[config.mk]
export PLATFORM = asap7
export DESIGN_NAME = traffic_phase_scheduler
export DESIGN_NICKNAME = d
export VERILOG_FILES = /design/src/rtl/traffic_phase_scheduler.sv
export SDC_FILE = /design/constraint.sdc
export NUM_CORES = 1
export LEC_CHECK = 0
export BUFFER_PORTS_ARGS = -buffer_cell BUFx2_ASAP7_75t_R
export CORE_MARGIN = 1.5
export CORE_UTILIZATION = 56
export CORNER = WC
export DETAILED_ROUTE_END_ITERATION = 6
export PLACE_DENSITY = 0.83
export SYNTH_ARGS = -nofsm -noshare
export SYNTH_HDL_FRONTEND = slang
export SYNTH_SLANG_ARGS = --single-unit
[constraint.sdc]
# times in ps, capacitances in fF
create_clock -name clk -period 590 [get_ports clk]
set_input_delay 29.5 -clock clk [delete_from_list [all_inputs] [get_ports clk]]
set_output_delay 29.5 -clock clk [all_outputs]
set_load 0.5 [all_outputs]
[src/rtl/traffic_phase_scheduler.sv]
// traffic_phase_scheduler
//
// Demand-driven right-of-way scheduler for a 4-lane intersection. One lane at
// a time gets green. Lanes are served round-robin, with min/max green timing,
// gap-out and emergency preemption. All timing and phase changes happen only
// on clk edges where the one-cycle `tick` strobe is high.
//
// Ports:
//   clk, reset     clock; asynchronous active-high reset
//   tick           timebase strobe, one clk wide
//   req[3:0]       per-lane vehicle presence (level), bit i = lane i
//   emerg_req      emergency preemption request (level)
//   emerg_lane     lane the emergency vehicle approaches on
//   green/yellow/red[3:0]  registered lamp drives, one-hot per lane
//   active_lane    lane currently owning, or last owning, right-of-way
//   emerg_ack      high while emerg_lane is green under preemption
//   phase_state    current phase (0=ALLRED, 1=GREEN, 2=YELLOW), for debug
module traffic_phase_scheduler #(
    parameter int GREEN_MIN = 4,
    parameter int GREEN_MAX = 10,
    parameter int YELLOW_T  = 2,
    parameter int ALLRED_T  = 1,
    parameter int CNT_W     = 5
) (
    input  logic       clk,
    input  logic       reset,
    input  logic       tick,
    input  logic [3:0] req,
    input  logic       emerg_req,
    input  logic [1:0] emerg_lane,
    output logic [3:0] green,
    output logic [3:0] yellow,
    output logic [3:0] red,
    output logic [1:0] active_lane,
    output logic       emerg_ack,
    output logic [1:0] phase_state
);

    typedef enum logic [1:0] {
        ST_ALLRED = 2'd0,
        ST_GREEN  = 2'd1,
        ST_YELLOW = 2'd2
    } state_t;

    localparam logic [CNT_W-1:0] ALLRED_LAST = CNT_W'(ALLRED_T - 1);
    localparam logic [CNT_W-1:0] GMIN_LAST   = CNT_W'(GREEN_MIN - 1);
    localparam logic [CNT_W-1:0] GMAX_LAST   = CNT_W'(GREEN_MAX - 1);
    localparam logic [CNT_W-1:0] YELLOW_LAST = CNT_W'(YELLOW_T - 1);

    state_t           state;
    state_t           state_nxt;
    logic [CNT_W-1:0] cnt;
    logic [CNT_W-1:0] cnt_nxt;
    logic [1:0]       lane_nxt;
    logic [1:0]       rr_lane;
    logic [1:0]       cand;
    logic             rr_found;
    logic [3:0]       lane_mask;
    logic             other;
    logic             cur_req;
    logic [3:0]       green_nxt;
    logic [3:0]       yellow_nxt;
    logic             ack_nxt;

    assign phase_state = state;

    // Round-robin search starting after the last served lane. Iterating from
    // the farthest offset down lets the nearest requesting lane win.
    always_comb begin
        rr_found = 1'b0;
        rr_lane  = active_lane;
        cand     = active_lane;
        for (int k = 4; k >= 1; k--) begin
            cand = active_lane + 2'(k);
            if (req[cand]) begin
                rr_found = 1'b1;
                rr_lane  = cand;
            end
        end
    end

    assign lane_mask = 4'b0001 << active_lane;
    assign other     = |(req & ~lane_mask);
    assign cur_req   = req[active_lane];

    always_comb begin
        state_nxt = state;
        lane_nxt  = active_lane;
        cnt_nxt   = cnt;
        if (tick) begin
            unique case (state)
                ST_ALLRED: begin
                    if (cnt >= ALLRED_LAST) begin
                        // Emergency outranks round-robin.
                        if (emerg_req) begin
                            state_nxt = ST_GREEN;
                            lane_nxt  = emerg_lane;
                        end else if (rr_found) begin
                            state_nxt = ST_GREEN;
                            lane_nxt  = rr_lane;
                        end
                    end
                end
                ST_GREEN: begin
                    if (emerg_req) begin
                        // Preemption ignores GREEN_MIN; an emergency on this
                        // lane holds green indefinitely.
                        if (emerg_lane != active_lane)
                            state_nxt = ST_YELLOW;
                    end else if (other && ((cnt >= GMIN_LAST && !cur_req) ||
                                           cnt >= GMAX_LAST)) begin
                        state_nxt = ST_YELLOW;
                    end
                end
                ST_YELLOW: begin
                    if (cnt == YELLOW_LAST)
                        state_nxt = ST_ALLRED;
                end
                default: state_nxt = ST_ALLRED;
            endcase

            if (state_nxt != state)
                cnt_nxt = '0;
            else if (cnt != '1)
                cnt_nxt = cnt + 1'b1;
        end
    end

    // Lamps are decoded from the next phase so they register together with it.
    always_comb begin
        green_nxt  = 4'b0000;
        yellow_nxt = 4'b0000;
        if (state_nxt == ST_GREEN)
            green_nxt = 4'b0001 << lane_nxt;
        else if (state_nxt == ST_YELLOW)
            yellow_nxt = 4'b0001 << lane_nxt;
        ack_nxt = emerg_req && (state_nxt == ST_GREEN) && (lane_nxt == emerg_lane);
    end

    always_ff @(posedge clk or posedge reset) begin
        if (reset) begin
            state       <= ST_ALLRED;
            cnt         <= '0;
            active_lane <= 2'd3;
            green       <= 4'b0000;
            yellow      <= 4'b0000;
            red         <= 4'b1111;
            emerg_ack   <= 1'b0;
        end else begin
            state       <= state_nxt;
            cnt         <= cnt_nxt;
            active_lane <= lane_nxt;
            green       <= green_nxt;
            yellow      <= yellow_nxt;
            red         <= ~(green_nxt | yellow_nxt);
            emerg_ack   <= ack_nxt;
        end
    end

endmodule
[asap7_excerpts/config.mk]
# From asap7/config.mk (excerpt)
# A value set with ?= is a default, which the design's own settings replace.
export DONT_USE_CELLS          = *x1p*_ASAP7* *xp*_ASAP7*
export DONT_USE_CELLS          += SDF* ICG*
export MIN_ROUTING_LAYER       ?= M2
export MIN_CLK_ROUTING_LAYER   ?= M4
export MAX_ROUTING_LAYER       ?= M7
[asap7_excerpts/tech.lef]
# From asap7/lef/asap7_tech_1x_201209.lef (excerpt)
LAYER M2
  TYPE ROUTING ;
  DIRECTION HORIZONTAL ;
  WIDTH 0.018 ;
  PITCH 0.045 0.036 ;
END M2
LAYER M3
  TYPE ROUTING ;
  DIRECTION VERTICAL ;
  PITCH 0.036 ;
  WIDTH 0.018 ;
END M3
LAYER M4
  TYPE ROUTING ;
  DIRECTION HORIZONTAL ;
  PITCH 0.048 ;
  WIDTH 0.024 ;
END M4
LAYER M5
  TYPE ROUTING ;
  DIRECTION VERTICAL ;
  PITCH 0.048 ;
  WIDTH 0.024 ;
END M5
LAYER M6
  TYPE ROUTING ;
  DIRECTION HORIZONTAL ;
  PITCH 0.064 ;
  WIDTH 0.032 ;
END M6
LAYER M7
  TYPE ROUTING ;
  DIRECTION VERTICAL ;
  PITCH 0.064 ;
  WIDTH 0.032 ;
  TYPE ROUTING ;
  DIRECTION VERTICAL ;
END M7
# From asap7/lef/asap7sc7p5t_28_R_1x_220121a.lef (excerpt)
SITE asap7sc7p5t
  CLASS CORE ;
  SIZE 0.054 BY 0.270 ;
END asap7sc7p5t
[asap7_excerpts/setRC.tcl]
# From asap7/setRC.tcl (excerpt)
# kohm/um and fF/um, for estimates until the routed wires are extracted.
set_layer_rc -layer M2 -resistance 4.62311E-02 -capacitance 1.84542E-01
set_layer_rc -layer M3 -resistance 3.63251E-02 -capacitance 1.53955E-01
set_layer_rc -layer M4 -resistance 2.03083E-02 -capacitance 1.89434E-01
set_layer_rc -layer M5 -resistance 1.93005E-02 -capacitance 1.71593E-01
set_layer_rc -layer M6 -resistance 1.18619E-02 -capacitance 1.76146E-01
set_layer_rc -layer M7 -resistance 1.25311E-02 -capacitance 1.47030E-01
set_wire_rc -signal -resistance 3.23151E-02 -capacitance 1.73323E-01
set_wire_rc -clock -resistance 5.13971E-02 -capacitance 1.44549E-01
[asap7_excerpts/cells.lib]
/* Excerpt of the cell library that the flow read, with its values unchanged. It holds, for a
   selection of cell families, the type with the most total area after synthesis of the first run.
   Some cells of the worst setup path after synthesis of the first run are included. Delay tables
   are given for some arcs of that path, cut to the rows and columns near its slews and loads. Where
   several tables fit an arc's edges, the slowest sets its delay; tables that set no delay on this
   path are left out. All files have the units and conditions of the first. Other cells, attributes
   and tables are omitted. */
/* asap7/lib/NLDM/asap7sc7p5t_AO_RVT_SS_nldm_211120.lib.gz */
library (asap7sc7p5t_AO_RVT_SS_nldm_211120) {
  delay_model : table_lookup;
  capacitive_load_unit (1,ff);
  leakage_power_unit : "1pW";
  time_unit : "1ps";
  voltage_unit : "1V";
  nom_temperature : 100;
  nom_voltage : 0.63;
  operating_conditions (PVT_0P63V_100C) {
    process : 1;
    temperature : 100;
    voltage : 0.63;
  }
  lu_table_template (delay_template_7x7_x1) {
    variable_1 : input_net_transition;
    variable_2 : total_output_net_capacitance;
  }
  cell (AO211x2_ASAP7_75t_R) {
    area : 0.23328;
    pin (Y) {
      direction : output;
      function : "(A1 * A2) + (B) + (C)";
      timing () {
        related_pin : "C";
        timing_sense : positive_unate;
        timing_type : combinational;
        when : "(A1 * !A2 * !B)";
        cell_rise (delay_template_7x7_x1) {
          index_1 ("20, 40, 80");
          index_2 ("1.44, 2.88");
          values ( \
            "35.5353, 41.2141", \
            "42.7297, 48.4014", \
            "54.8279, 60.7239" \
          );
        }
      }
    }
    pin (A1) {
      direction : input;
      capacitance : 0.843544;
    }
    pin (A2) {
      direction : input;
      capacitance : 0.793978;
    }
    pin (B) {
      direction : input;
      capacitance : 0.768002;
    }
    pin (C) {
      direction : input;
      capacitance : 0.807729;
    }
  }
}
/* asap7/lib/NLDM/asap7sc7p5t_INVBUF_RVT_SS_nldm_220122.lib.gz */
library (asap7sc7p5t_INVBUF_RVT_SS_nldm_211120) {
  lu_table_template (delay_template_7x7_x1) {
    variable_1 : input_net_transition;
    variable_2 : total_output_net_capacitance;
  }
  cell (BUFx12f_ASAP7_75t_R) {
    area : 0.26244;
    pin (Y) {
      direction : output;
      function : "A";
      timing () {
        related_pin : "A";
        timing_sense : positive_unate;
        timing_type : combinational;
        cell_fall (delay_template_7x7_x1) {
          index_1 ("40, 80, 160");
          index_2 ("5.76, 11.52, 23.04");
          values ( \
            "35.9052, 39.4659, 45.3064", \
            "45.8674, 49.6192, 55.7432", \
            "59.0847, 63.2252, 69.7302" \
          );
        }
      }
    }
    pin (A) {
      direction : input;
      capacitance : 2.17579;
    }
  }
  cell (INVx1_ASAP7_75t_R) {
    area : 0.04374;
    leakage_power () {
      value : 707.158;
    }
    pin (Y) {
      direction : output;
      function : "!A";
    }
    pin (A) {
      direction : input;
      capacitance : 0.578766;
    }
  }
}
/* asap7/lib/NLDM/asap7sc7p5t_OA_RVT_SS_nldm_211120.lib.gz */
library (asap7sc7p5t_OA_RVT_SS_nldm_211120) {
  cell (OA211x2_ASAP7_75t_R) {
    area : 0.11664;
    leakage_power () {
      value : 2244.72;
    }
    pin (Y) {
      direction : output;
      function : "(A1 * B * C) + (A2 * B * C)";
    }
    pin (A1) {
      direction : input;
      capacitance : 0.452518;
    }
    pin (A2) {
      direction : input;
      capacitance : 0.481403;
    }
    pin (B) {
      direction : input;
      capacitance : 0.364942;
    }
    pin (C) {
      direction : input;
      capacitance : 0.375156;
    }
  }
}
/* asap7/lib/NLDM/asap7sc7p5t_SEQ_RVT_SS_nldm_220123.lib */
library (asap7sc7p5t_SEQ_RVT_SS_nldm_220123) {
  cell (DFFASRHQNx1_ASAP7_75t_R) {
    area : 0.37908;
    leakage_power () {
      value : 4004.39;
    }
    pin (QN) {
      direction : output;
      function : "IQN";
    }
    pin (CLK) {
      direction : input;
      capacitance : 0.433982;
    }
    pin (D) {
      direction : input;
      capacitance : 0.527811;
    }
    pin (RESETN) {
      direction : input;
      capacitance : 0.704025;
    }
    pin (SETN) {
      direction : input;
      capacitance : 1.02641;
    }
    ff (IQN,IQNN) {
      clear : "!SETN";
      clocked_on : "CLK";
      next_state : "!D";
      preset : "!RESETN";
    }
  }
}
/* asap7/lib/NLDM/asap7sc7p5t_SIMPLE_RVT_SS_nldm_211120.lib.gz */
library (asap7sc7p5t_SIMPLE_RVT_SS_nldm_211120) {
  lu_table_template (delay_template_7x7_x1) {
    variable_1 : input_net_transition;
    variable_2 : total_output_net_capacitance;
  }
  cell (AND2x2_ASAP7_75t_R) {
    area : 0.08748;
    leakage_power () {
      value : 2258.46;
    }
    pin (Y) {
      direction : output;
      function : "(A * B)";
    }
    pin (A) {
      direction : input;
      capacitance : 0.447496;
    }
    pin (B) {
      direction : input;
      capacitance : 0.490388;
    }
  }
  cell (NAND2x2_ASAP7_75t_R) {
    area : 0.1458;
    pin (Y) {
      direction : output;
      function : "(!A) + (!B)";
      timing () {
        related_pin : "A";
        timing_sense : negative_unate;
        timing_type : combinational;
        cell_rise (delay_template_7x7_x1) {
          index_1 ("20, 40, 80");
          index_2 ("1.44, 2.88");
          values ( \
            "20.1572, 24.9434", \
            "26.9107, 32.4294", \
            "36.1558, 43.7543" \
          );
        }
      }
    }
    pin (A) {
      direction : input;
      capacitance : 1.79122;
    }
    pin (B) {
      direction : input;
      capacitance : 1.91095;
    }
  }
  cell (OR3x1_ASAP7_75t_R) {
    area : 0.08748;
    leakage_power () {
      value : 1201.74;
    }
    pin (Y) {
      direction : output;
      function : "(A) + (B) + (C)";
    }
    pin (A) {
      direction : input;
      capacitance : 0.549179;
    }
    pin (B) {
      direction : input;
      capacitance : 0.510903;
    }
    pin (C) {
      direction : input;
      capacitance : 0.511424;
    }
  }
  cell (OR5x1_ASAP7_75t_R) {
    area : 0.11664;
    pin (Y) {
      direction : output;
      function : "(A) + (B) + (C) + (D) + (E)";
      timing () {
        related_pin : "B";
        timing_sense : positive_unate;
        timing_type : combinational;
        cell_fall (delay_template_7x7_x1) {
          index_1 ("10, 20");
          index_2 ("0.72, 1.44");
          values ( \
            "64.3206, 71.3741", \
            "66.0854, 73.1558" \
          );
        }
      }
    }
    pin (A) {
      direction : input;
      capacitance : 0.483058;
    }
    pin (B) {
      direction : input;
      capacitance : 0.434739;
    }
    pin (C) {
      direction : input;
      capacitance : 0.433194;
    }
    pin (D) {
      direction : input;
      capacitance : 0.434474;
    }
    pin (E) {
      direction : input;
      capacitance : 0.47167;
    }
  }
  cell (XNOR2x2_ASAP7_75t_R) {
    area : 0.16038;
    pin (Y) {
      direction : output;
      function : "(A * B) + (!A * !B)";
      timing () {
        related_pin : "B";
        timing_sense : negative_unate;
        timing_type : combinational;
        when : "!A";
        cell_fall (delay_template_7x7_x1) {
          index_1 ("10, 20, 40");
          index_2 ("2.88, 5.76, 11.52");
          values ( \
            "58.5412, 67.5719, 83.0683", \
            "61.5495, 70.5937, 86.0931", \
            "66.9726, 76.0082, 91.496" \
          );
        }
      }
    }
    pin (A) {
      direction : input;
      capacitance : 0.902191;
    }
    pin (B) {
      direction : input;
      capacitance : 0.858791;
    }
  }
}
* The excerpt's cells in the synthesized netlist of the first run
** Instances and area
- DFFASRHQNx1 :: count 22, area of all instances 8.340 µm²
- AND2x2 :: count 16, area of all instances 1.400 µm²
- INVx1 :: count 21, area of all instances 0.919 µm²
- OA211x2 :: count 7, area of all instances 0.816 µm²
- OR3x1 :: count 8, area of all instances 0.700 µm²
- NAND2x2 :: count 4, area of all instances 0.583 µm²
- BUFx12f :: count 1, area of all instances 0.262 µm²
- AO211x2 :: count 1, area of all instances 0.233 µm²
- OR5x1 :: count 2, area of all instances 0.233 µm²
- XNOR2x2 :: count 1, area of all instances 0.160 µm²
- types not in the excerpt (25) :: count 67, area of all instances 6.896 µm²
- all cells :: count 150, area of all instances 20.543 µm²

* Slew, load and delay along the worst setup path after synthesis of the first run
OpenSTA, ideal clock, no wires.
** Launch
- Path type :: reg2reg
- Clock arrival at the launching flip-flop :: 0.0 ps
** Arc by arc
- DFFASRHQNx1 :: pins CLK to QN, edges rise to fall, input transition 0.0 ps, load capacitance 3.09 fF, arc delay 103.5 ps, output arrival 103.5 ps
- BUFx12f :: pins A to Y, edges fall to fall, input transition 62.0 ps, load capacitance 8.96 fF, arc delay 43.4 ps, output arrival 146.9 ps
- OR5x1 :: pins B to Y, edges fall to fall, input transition 17.6 ps, load capacitance 0.92 fF, arc delay 67.7 ps, output arrival 214.6 ps
- NAND2x1 :: pins B to Y, edges fall to rise, input transition 28.5 ps, load capacitance 0.81 fF, arc delay 20.6 ps, output arrival 235.2 ps
- AO211x2 :: pins C to Y, edges rise to rise, input transition 25.1 ps, load capacitance 1.59 fF, arc delay 38.0 ps, output arrival 273.1 ps
- OR2x4 :: pins A to Y, edges rise to rise, input transition 21.9 ps, load capacitance 0.48 fF, arc delay 36.4 ps, output arrival 309.5 ps
- OA211x2 :: pins A2 to Y, edges rise to rise, input transition 13.6 ps, load capacitance 2.88 fF, arc delay 46.2 ps, output arrival 355.7 ps
- XNOR2x2 :: pins B to Y, edges rise to fall, input transition 32.5 ps, load capacitance 7.46 fF, arc delay 78.5 ps, output arrival 434.2 ps
- NAND2x2 :: pins A to Y, edges fall to rise, input transition 48.0 ps, load capacitance 0.53 fF, arc delay 25.0 ps, output arrival 459.2 ps
** At the end point
- Data arrival time :: 459.2 ps
- Required time :: 552.8 ps
- Slack :: 93.7 ps

==> results of run 1 <==
[cell type report]
cell class | count | area, sq um | share of cell area
clock buffers | 3 | 0.219 | 0.00889
clock inverters | 1 | 0.0729 | 0.00296
inverters | 27 | 1.36 | 0.0551
multi-input cells | 95 | 10.2 | 0.413
flip-flops and latches | 22 | 8.34 | 0.339
well taps | 42 | 1.22 | 0.0498
tie cells | 22 | 0.962 | 0.0391
repair buffers | 31 | 2.26 | 0.0919
[power by group through the flow]
stage	registers (mW)	logic [mW]	clock network, mW
2_1_floorplan	0.0343	0.0199	0
3_3_place_gp	0.0348	0.0210	0
3_5_place_dp	0.0351	0.0216	0
4_1_cts	0.0342	0.0218	0.0158
5_1_grt	0.0345	0.0231	0.0166
6_report	0.0342	0.0220	0.0154
[metal layers]
layer / global-route usage / wire length, microns / up-vias
M7: 0 / 0 / -
M6: 0 / 0 / 0
M5: 0.0128 / 10 / 0
M4: 0.0216 / 35 / 18
M3: 0.136 / 205 / 103
M2: 0.119 / 127 / 810
M1: - / - / 569
[synthesized netlist by cell type]
master / count / area, sq um
INVx6: 1 / 0.117
AO21x1: 2 / 0.175
OAI21x1: 6 / 0.700
TIEHIx1: 1 / 0.0437
DFFASRHQNx1: 22 / 8.34
XOR2x2: 1 / 0.160
AO211x2: 1 / 0.233
INVx2: 4 / 0.233
OR5x1: 2 / 0.233
XNOR2x1: 3 / 0.525
NAND2x1: 5 / 0.437
AND4x2: 3 / 0.350
XNOR2x2: 1 / 0.160
BUFx3: 1 / 0.0875
AO22x1: 1 / 0.131
OR2x4: 3 / 0.350
BUFx6f: 1 / 0.146
INVx4: 1 / 0.0875
OR3x1: 8 / 0.700
OR4x1: 1 / 0.102
NAND2x2: 4 / 0.583
OR4x2: 3 / 0.350
OA21x2: 4 / 0.408
AND4x1: 1 / 0.102
AND2x2: 16 / 1.40
AO221x1: 1 / 0.146
OA211x2: 7 / 0.816
BUFx2: 2 / 0.146
AOI22x1: 2 / 0.292
AND3x1: 9 / 0.787
INVx1: 21 / 0.919
NOR2x2: 1 / 0.146
NOR2x1: 5 / 0.437
BUFx12f: 1 / 0.262
OR2x2: 5 / 0.437
[repair_timing]
action                                 4_1_cts  5_1_grt
hold buffers                                 3        0
setup endpoints to repair                    0        0
endpoints found under the hold margin        7        0
[sequential cells by signal, summed over array words and instances, names as in the netlist]
| name | cells |
|---|---|
| cnt | 5 |
| green | 4 |
| red | 4 |
| yellow | 4 |
| active_lane | 2 |
| phase_state | 2 |
| emerg_ack | 1 |
[cell families (layout without fill, tap and decap cells)]
group	count (synthesis)	after routing	share of synthesized area
xor+xnor	5	5	0.0412
flops	22	22	0.406
simple gates	66	66	0.312
compound gates	24	24	0.141
other cells	1	22	0.00213
buf+inv	32	62	0.0972
[worst max path at each step]
| stage | to | cells past startpoint |
|---|---|---|
| global placement | red[3] | 8 |
| global route | emerg_ack | 10 |
| detailed placement | green[0] | 9 |
| CTS | emerg_ack | 10 |
| floorplan | red[3] | 8 |
| finish | emerg_ack | 10 |
[worst max-delay path, stage by stage (launching register included)]
cell         delay [ps]
DFFASRHQNx1         128
BUFx2                66
AND2x2               43
OA21x2               36
OR3x1                48
OA211x2              64
NOR2x2               24
INVx2                24
XNOR2x1              20
AND4x2               52
BUFx2                27
[metrics by stage]
step	instances	area (sq um)	worst slack (ps)	util	hold WS [ps]
after global placement	236	24.1	77.4	0.709	76.7
final	243	24.6	31.0	0.724	9.99
after detailed placement	236	24.1	70.3	0.709	77.1
after CTS	243	24.6	38.6	0.724	9.62
after floorplan	171	21.5	93.7	-	32.5
after global routing	243	24.6	26.1	0.724	10.4
[placed cells by master (no fill, tap or decap), drive strengths merged, types with 6 or more instances in the layout]
cell type,instances
DFFASRHQN,22
AND3,9
NOR2,6
NAND2,9
INV,28
OR3,8
AND2,16
OAI21,6
BUF,34
OR2,8
OA211,7
TIEHI,22
==> results.yml, run 1 <==
setup_path:
  rr_endpoint: "emerg_ack"
  critPathKind: "reg2reg"
  r2r_start: "active_lane[0]"
  crit_required_ps: 635
  start_kind: "register"
  cp_max_fo: 8
  ff2ff_setup_slack_ps: 31
  critPathArrivalTime_ps: 604
  end_kind: "register"
  crit_path_start: "active_lane[0]"
  worstRegToRegCells: 10
power_and_ir_drop:
  power_switching_uw: 24.5
  total_power_uw: 71.6
  p_seq_frac: 0.478
  p_int_uw: 46.8
  vdd_ir_drop_max_mv: 1.36
  swShare: 0.342
  clockPowerShare: 0.215
  cellPowerDensity_nw_per_um2: 2910
  p_leak_nw: 276
  pwr-share-comb: 0.307
synth:
  synthCells: 150
  synth.cell_area_sq_um: 20.5
  ys_warn_count: 1
  synth.avg_cell_area_sq_um: 0.137
  yosysSeqAreaShare: 0.406
  ys_types: 35
  ys_ff_latch: 22
min_path:
  min_path_cells: 3
  min_from: "tick"
  min_path_type: "in2reg"
  hold_end: "cnt[2]"
clock_tree:
  cts_resized: 0
  cts_buffers: 3
  cts.path.max_buffers: 2
  cts_tree: "done"
  clk_pin_slew_ps: 61
  postCtsSetupBuffers: 0
  root_buffer: "BUFx2"
  clk-insertion-delay-late_ps: 72
  cts.sinks: 22
  h-tree-depth: 1
floorplanning:
  boundaryPins: 27
  core-area_sq_um: 34.0
  die_area_sq_um: 82.0
  start_util: 0.604
  num_rows: 21
  die_w_microns: 9.06
  die_h_microns: 9.06
cells_and_area:
  layout-drive-gt1-share: 0.448
  diodes: 0
  synthToLayoutAreaGrowth_pct: 19.7
  fin_nets: 212
  fillers: 192
routing:
  wl_per_cell_microns: 1.56
  drtPass1Iterations: 2
  routed_via_density: 6.17
  wl_microns: 378
  drcViolationCount: 0
  dr_total_vias: 1500
  drt_iter0_markers: 18
  antenna_left: 0
timing:
  drv_slew: 0
  setup_viol: 0
  tightest_slew_ps: 202
  setup_tns_ps: 0
  rsz0062_at_grt: "no"
  fin_crit_ps: 559
  timing.final.crit_share: 0.947
  hold_viol: 0
  clock_skew_ps: 8.15
  fmax_mhz: 1790
  slew-limit-headroom: 0.369
outcome:
  outcome: "complete, no violations"
global_routing:
  grt_first_pass_wirelength_microns: 632
  grtUsageTotal: 0.0600
  grt_overflow: 0
  grt_max_degree: 14
  grt_pass1_vias: 1389
flow_run:
  cap_violations: 0
placed_design:
  port-buffer-count: 26
  place_hpwl_microns: 315
  place_congestion: 0.494
(Power assumes the default switching activity.)
==> run 2: changes to the inputs <==
--- a/config.mk
+++ b/config.mk
@@ -7,10 +7,10 @@
 export LEC_CHECK = 0
 export BUFFER_PORTS_ARGS = -buffer_cell BUFx2_ASAP7_75t_R
 export CORE_MARGIN = 1.5
-export CORE_UTILIZATION = 56
+export CORE_UTILIZATION = 60
 export CORNER = WC
 export DETAILED_ROUTE_END_ITERATION = 6
-export PLACE_DENSITY = 0.83
+export PLACE_DENSITY = 0.87
 export SYNTH_ARGS = -nofsm -noshare
 export SYNTH_HDL_FRONTEND = slang
 export SYNTH_SLANG_ARGS = --single-unit
==> constraint.sdc (replaced) <==
# times in ps, capacitances in fF
create_clock -name clk -period 700 [get_ports clk]
set_input_delay 35 -clock clk [delete_from_list [all_inputs] [get_ports clk]]
set_output_delay 35 -clock clk [all_outputs]
set_load 0.5 [all_outputs]
==> run 2 against run 1 <==
Critical path depth fell by 2. Final cell count fell by 0.82%. Via count fell by 3.2%. Routed wire length fell by 1.9%. Hold slack improved by 0.67 ps. Sequential power fell by 16%. Clock power fell by 14%. Global-route usage rose by 0.17 points. Power fell by 16%. Count of clock-buffer cells in the layout did not move. Critical endpoint unchanged. Highest routed layer unchanged.
==> results.yml, run 2 (synthesis gave the netlist of run 1 again) <==
cells_and_area:
  multi_input_area_sq_um: 10.2
  mostFrequentLayoutCells: "BUFx2 (32), DFFASRHQNx1 (22), TIEHIx1 (22)"
  fillers: 179
  fin_nets: 210
  layout.area.seq_sq_um: 8.34
  layout-drive-gt1-share: 0.442
  regMostFlops: "cnt"
  diodes: 0
  largest_reg_flops: 5
  final_common_cell: "BUFx2"
  synthToLayoutAreaGrowth_pct: 19.0
power_and_ir_drop:
  power_switching_uw: 20.4
  p_leak_nw: 273
  swShare: 0.339
  clockPowerShare: 0.219
  pwr-share-comb: 0.303
  p_int_uw: 39.4
  cellPowerDensity_nw_per_um2: 2460
  p_seq_frac: 0.478
  vdd_ir_drop_max_mv: 2.65
clock_tree:
  cts_buffers: 3
  cts.path.max_buffers: 2
  clk-insertion-delay-late_ps: 73
  postCtsSetupBuffers: 0
  cts.sinks: 22
  root_buffer: "BUFx2"
  cts_tree: "done"
  h-tree-depth: 1
  clk_pin_slew_ps: 59
setup_path:
  crit_required_ps: 748
  rr_endpoint: "emerg_ack"
  cp_max_fo: 12
  start_kind: "register"
  ff2ff_setup_slack_ps: 142
  end_kind: "register"
  critPathKind: "reg2reg"
  slowest_delay_ps: 171
  critPathArrivalTime_ps: 606
  r2r_start: "active_lane[0]"
  slowest_stage: "DFFASRHQNx1"
  worstRegToRegCells: 8
  crit_path_cell_trace: "OR5x1, NAND2x1, AO211x2, OR2x4, OA211x2, AND2x2, AND4x2, BUFx2"
routing:
  wl_m4_microns: 48
  drtPass1Iterations: 2
  antenna_left: 0
  dr_total_vias: 1452
  drcViolationCount: 0
  wl_m2_microns: 116
  wl_microns: 371
  wl_per_cell_microns: 1.54
  wl_m3_microns: 194
  routed_via_density: 6.02
  drt_iter0_markers: 32
placed_design:
  port-buffer-count: 26
  pre_cts_slack_ps: 165
  place_congestion: 0.487
  place_hpwl_microns: 305
floorplanning:
  boundaryPins: 27
  die_w_microns: 8.85
  start_util: 0.621
  die_area_sq_um: 78.3
  num_rows: 21
  core-area_sq_um: 33.1
  die_h_microns: 8.85
flow_run:
  cap_violations: 0
timing:
  setup_viol: 0
  drv_slew: 0
  slew-limit-headroom: 0.440
  tightest_slew_ps: 179
  hold_viol: 0
  timing.final.crit_share: 0.798
  fin_ws_ps: 142
  setup_tns_ps: 0
  fmax_mhz: 1790
  fin_crit_ps: 558
  clock_skew_ps: 7.20
  rsz0062_at_grt: "no"
min_path:
  min_path_type: "in2async"
outcome:
  outcome: "complete, no violations"
global_routing:
  grt_overflow: 0
  grt_first_pass_wirelength_microns: 624
  grt_max_degree: 23
  grt_pass1_vias: 1407
  grtUsageTotal: 0.0617
## run 2: cell types whose count changed in the layout (fill, tap and decap cells not counted)
cell / delta
BUFx2: -2
## run 2: metal layers
metal | vias up | global-route usage | share of wire
M1 | 564 | - | -
M5 | 0 | 0.0185 | 0.032
M4 | 20 | 0.0227 | 0.13
M2 | 761 | 0.116 | 0.31
M7 | - | 0 | 0
M3 | 107 | 0.140 | 0.52
M6 | 0 | 0 | 0
## run 2: power groups by stage
stage / clock, mW / sequential (mW) / combinational (mW)
finish: 0.0132 / 0.0287 / 0.0182
global placement: 0 / 0.0294 / 0.0177
global route: 0.0141 / 0.0291 / 0.0190
detailed placement: 0 / 0.0295 / 0.0180
floorplan: 0 / 0.0290 / 0.0168
CTS: 0.0133 / 0.0288 / 0.0182
## run 2: worst max path at each step
stage              startpoint         to
2_1_floorplan  active_lane[0]     red[3]
3_3_place_gp   active_lane[0]     red[3]
3_5_place_dp   active_lane[0]     red[3]
4_1_cts        active_lane[0]  emerg_ack
5_1_grt        active_lane[0]  emerg_ack
6_report       active_lane[0]  emerg_ack
## run 2: stage by stage
step	power [mW]	area, sq um	hold WS, ps	std cells	util
finish	0.0601	24.5	10.7	241	0.739
global route	0.0622	24.5	12.0	241	0.739
CTS	0.0602	24.5	12.2	241	0.739
detailed placement	0.0475	24.0	82.8	235	0.726
global placement	0.0471	24.0	83.1	235	0.726
floorplan	0.0458	21.5	38.0	171	-
## run 2: layout make-up
cell class / instances / area share
Multi-Input combinational cell: 95 / 0.416
Sequential cell: 22 / 0.341
Timing Repair Buffer: 29 / 0.0865
Inverter: 27 / 0.0555
Tap cell: 42 / 0.0501
Tie cell: 22 / 0.0394
Clock buffer: 3 / 0.00894
Clock inverter: 1 / 0.00298
## run 2: worst max-delay path: cells and delay by family, from the launching register on
kind,cells,cell delay (ps)
AOI/OAI and AO/OA,2,88
buffers and inverters,1,28
DFF,1,171
and+or+nand+nor,5,246
## run 2: what timing repair did
action,CTS,global route
endpoints found under the hold margin,1,0
hold buffers,2,0
resized for setup,0,0
==> run 3: changes to the inputs <==
--- a/config.mk
+++ b/config.mk
@@ -7,10 +7,10 @@
 export LEC_CHECK = 0
 export BUFFER_PORTS_ARGS = -buffer_cell BUFx2_ASAP7_75t_R
 export CORE_MARGIN = 1.5
-export CORE_UTILIZATION = 60
+export CORE_UTILIZATION = 56
 export CORNER = WC
 export DETAILED_ROUTE_END_ITERATION = 6
-export PLACE_DENSITY = 0.87
+export PLACE_DENSITY = 0.83
 export SYNTH_ARGS = -nofsm -noshare
 export SYNTH_HDL_FRONTEND = slang
 export SYNTH_SLANG_ARGS = --single-unit
==> constraint.sdc (replaced) <==
# times in ps, capacitances in fF
create_clock -name clk -period 530 [get_ports clk]
set_input_delay 26.5 -clock clk [delete_from_list [all_inputs] [get_ports clk]]
set_output_delay 26.5 -clock clk [all_outputs]
set_load 0.5 [all_outputs]
==> run 3 against run 2 <==
Count of clock-buffer cells in the layout unchanged. Via count increased by 2.2%. First-iteration DRC count decreased by 47%. Register-to-register slack got worse by 130 ps. Global-route usage decreased by 0.41 points. Core utilization decreased by 0.28 points. Combinational power increased by 34%. Critical path type unchanged. Largest cell class unchanged.
==> results.yml, run 3 (synthesis gave the netlist of run 1 again) <==
global_routing:
  grt_first_pass_wirelength_microns: 602
  grtUsageTotal: 0.0575
  grt_overflow: 0
  grt_max_degree: 14
  grt_pass1_vias: 1363
timing:
  whs_ps: 9.26
  drv_slew: 0
  rsz0062_at_grt: "no"
  clock_skew_ps: 7.33
  fmax_mhz: 1930
  hold_viol: 0
  setup_tns_ps: 0
  slew-limit-headroom: 0.360
  setup_viol: 0
  fin_crit_ps: 517
  timing.final.crit_share: 0.975
  tightest_slew_ps: 205
floorplanning:
  num_rows: 21
  core-area_sq_um: 34.0
  die_area_sq_um: 82.0
  die_h_microns: 9.06
  die_w_microns: 9.06
  start_util: 0.604
  boundaryPins: 27
clock_tree:
  cts_tree: "done"
  h-tree-depth: 1
  cts.sinks: 22
  cts_buffers: 3
  clk_pin_slew_ps: 59
  clk-insertion-delay-late_ps: 72
  cts.path.max_buffers: 2
  root_buffer: "BUFx2"
cells_and_area:
  fin_nets: 216
  final_common_cell: "BUFx2"
  layout-drive-gt1-share: 0.459
  diodes: 0
  layoutNonFillerInstCount: 247
  regMostFlops: "cnt"
  synthToLayoutAreaGrowth_pct: 21.9
  largest_reg_flops: 5
  mostFrequentLayoutCells: "BUFx2 (36), DFFASRHQNx1 (22), TIEHIx1 (22)"
routing:
  drt_iter0_markers: 17
  wl_microns: 359
  routed_via_density: 6.01
  wl_per_cell_microns: 1.45
  drtPass1Iterations: 4
  antenna_left: 0
  dr_total_vias: 1484
  drcViolationCount: 0
power_and_ir_drop:
  p_leak_nw: 292
  vdd_ir_drop_max_mv: 1.57
  cellPowerDensity_nw_per_um2: 3180
setup_path:
  end_kind: "register"
  slowest_delay_ps: 144
  cp_max_fo: 8
  crit_path_cell_trace: "OR5x1, NAND2x1, AO211x2, OR2x4, OA211x2, AND2x2, AND4x2, BUFx2"
  crit_required_ps: 578
  critPathArrivalTime_ps: 565
  worst-path-buf-inv: 1
  start_kind: "register"
  cpLargestDelayFamily: "simple AND/OR/NAND/NOR gates"
  crit_path_start: "active_lane[1]"
  critPathKind: "reg2reg"
  r2r_start: "active_lane[1]"
  slowest_stage: "DFFASRHQNx1"
min_path:
  min_path_type: "in2reg"
  min_from: "tick"
placed_design:
  port-buffer-count: 26
  place_hpwl_microns: 293
  numPlacedInstances: 237
  place_congestion: 0.477
outcome:
  outcome: "complete, no violations"
flow_run:
  cap_violations: 0
==> run 3: cell count changes in the layout (fill, tap and decap cells not counted), sizes merged <==
cell,previous run,this run
BUF,32,38
==> run 3: layout make-up <==
class | count | area (sq um)
multi-input combinational | 95 | 10.2
tie | 22 | 0.962
clock inverter | 1 | 0.0729
clock buffer | 3 | 0.219
timing repair buffer | 35 | 2.70
sequential | 22 | 8.34
fill | 181 | 8.95
tap | 42 | 1.22
inverter | 27 | 1.36
==> run 3: final timing paths <==
kind	end	slack [ps]	depth (start not counted)
max	emerg_ack	13	8
min	cnt[2]	9	3
max reg2reg	emerg_ack	13	8
min reg2reg	cnt[2]	119	2
max in group asynchronous	green[1]	373	4
min in group asynchronous	cnt[3]	18	3
==> run 3: where the power goes <==
| part | switching (mW) | total, mW | internal [mW] |
|---|---|---|---|
| sequential | 0.00474 | 0.0380 | 0.0332 |
| clock | 0.0120 | 0.0172 | 0.00526 |
| combinational | 0.0104 | 0.0243 | 0.0137 |
==> run 3: stage by stage <==
stage | power, mW | area, sq um | setup WS, ps | util
3_3_place_gp | 0.0622 | 24.2 | 33.2 | 0.713
6_report | 0.0795 | 25.0 | 13.0 | 0.737
3_5_place_dp | 0.0629 | 24.2 | 27.5 | 0.713
2_1_floorplan | 0.0604 | 21.5 | 33.7 | -
5_1_grt | 0.0827 | 25.0 | 2.93 | 0.737
4_1_cts | 0.0798 | 24.7 | 5.06 | 0.728
==> run 3: worst register-to-register path, stage by stage, from the launching register on <==
cell and delay, ps:
DFFASRHQNx1 144, OR5x1 79, NAND2x1 21, AO211x2 40
OR2x4 38, OA211x2 48, AND2x2 45, AND4x2 52
BUFx2 27
==> run 3: per-layer routing <==
metal  part of all wire  global-route usage  vias up  wire, microns
M3                 0.52               0.123       86            187
M5                0.033              0.0144        0             12
M6                    0                   0        0              0
M4                0.086              0.0190       20             31
M2                 0.35               0.122      801            127
M7                    0                   0        -              0
M1                    -                   -      577              -
==> run 3: timing repair <==
| action | CTS | global route |
|---|---|---|
| resized for setup | 0 | 0 |
| setup endpoints to repair | 0 | 1 |
| setup buffers | 0 | 3 |
| hold buffers | 3 | 0 |
| hold endpoints to repair | 7 | 0 |
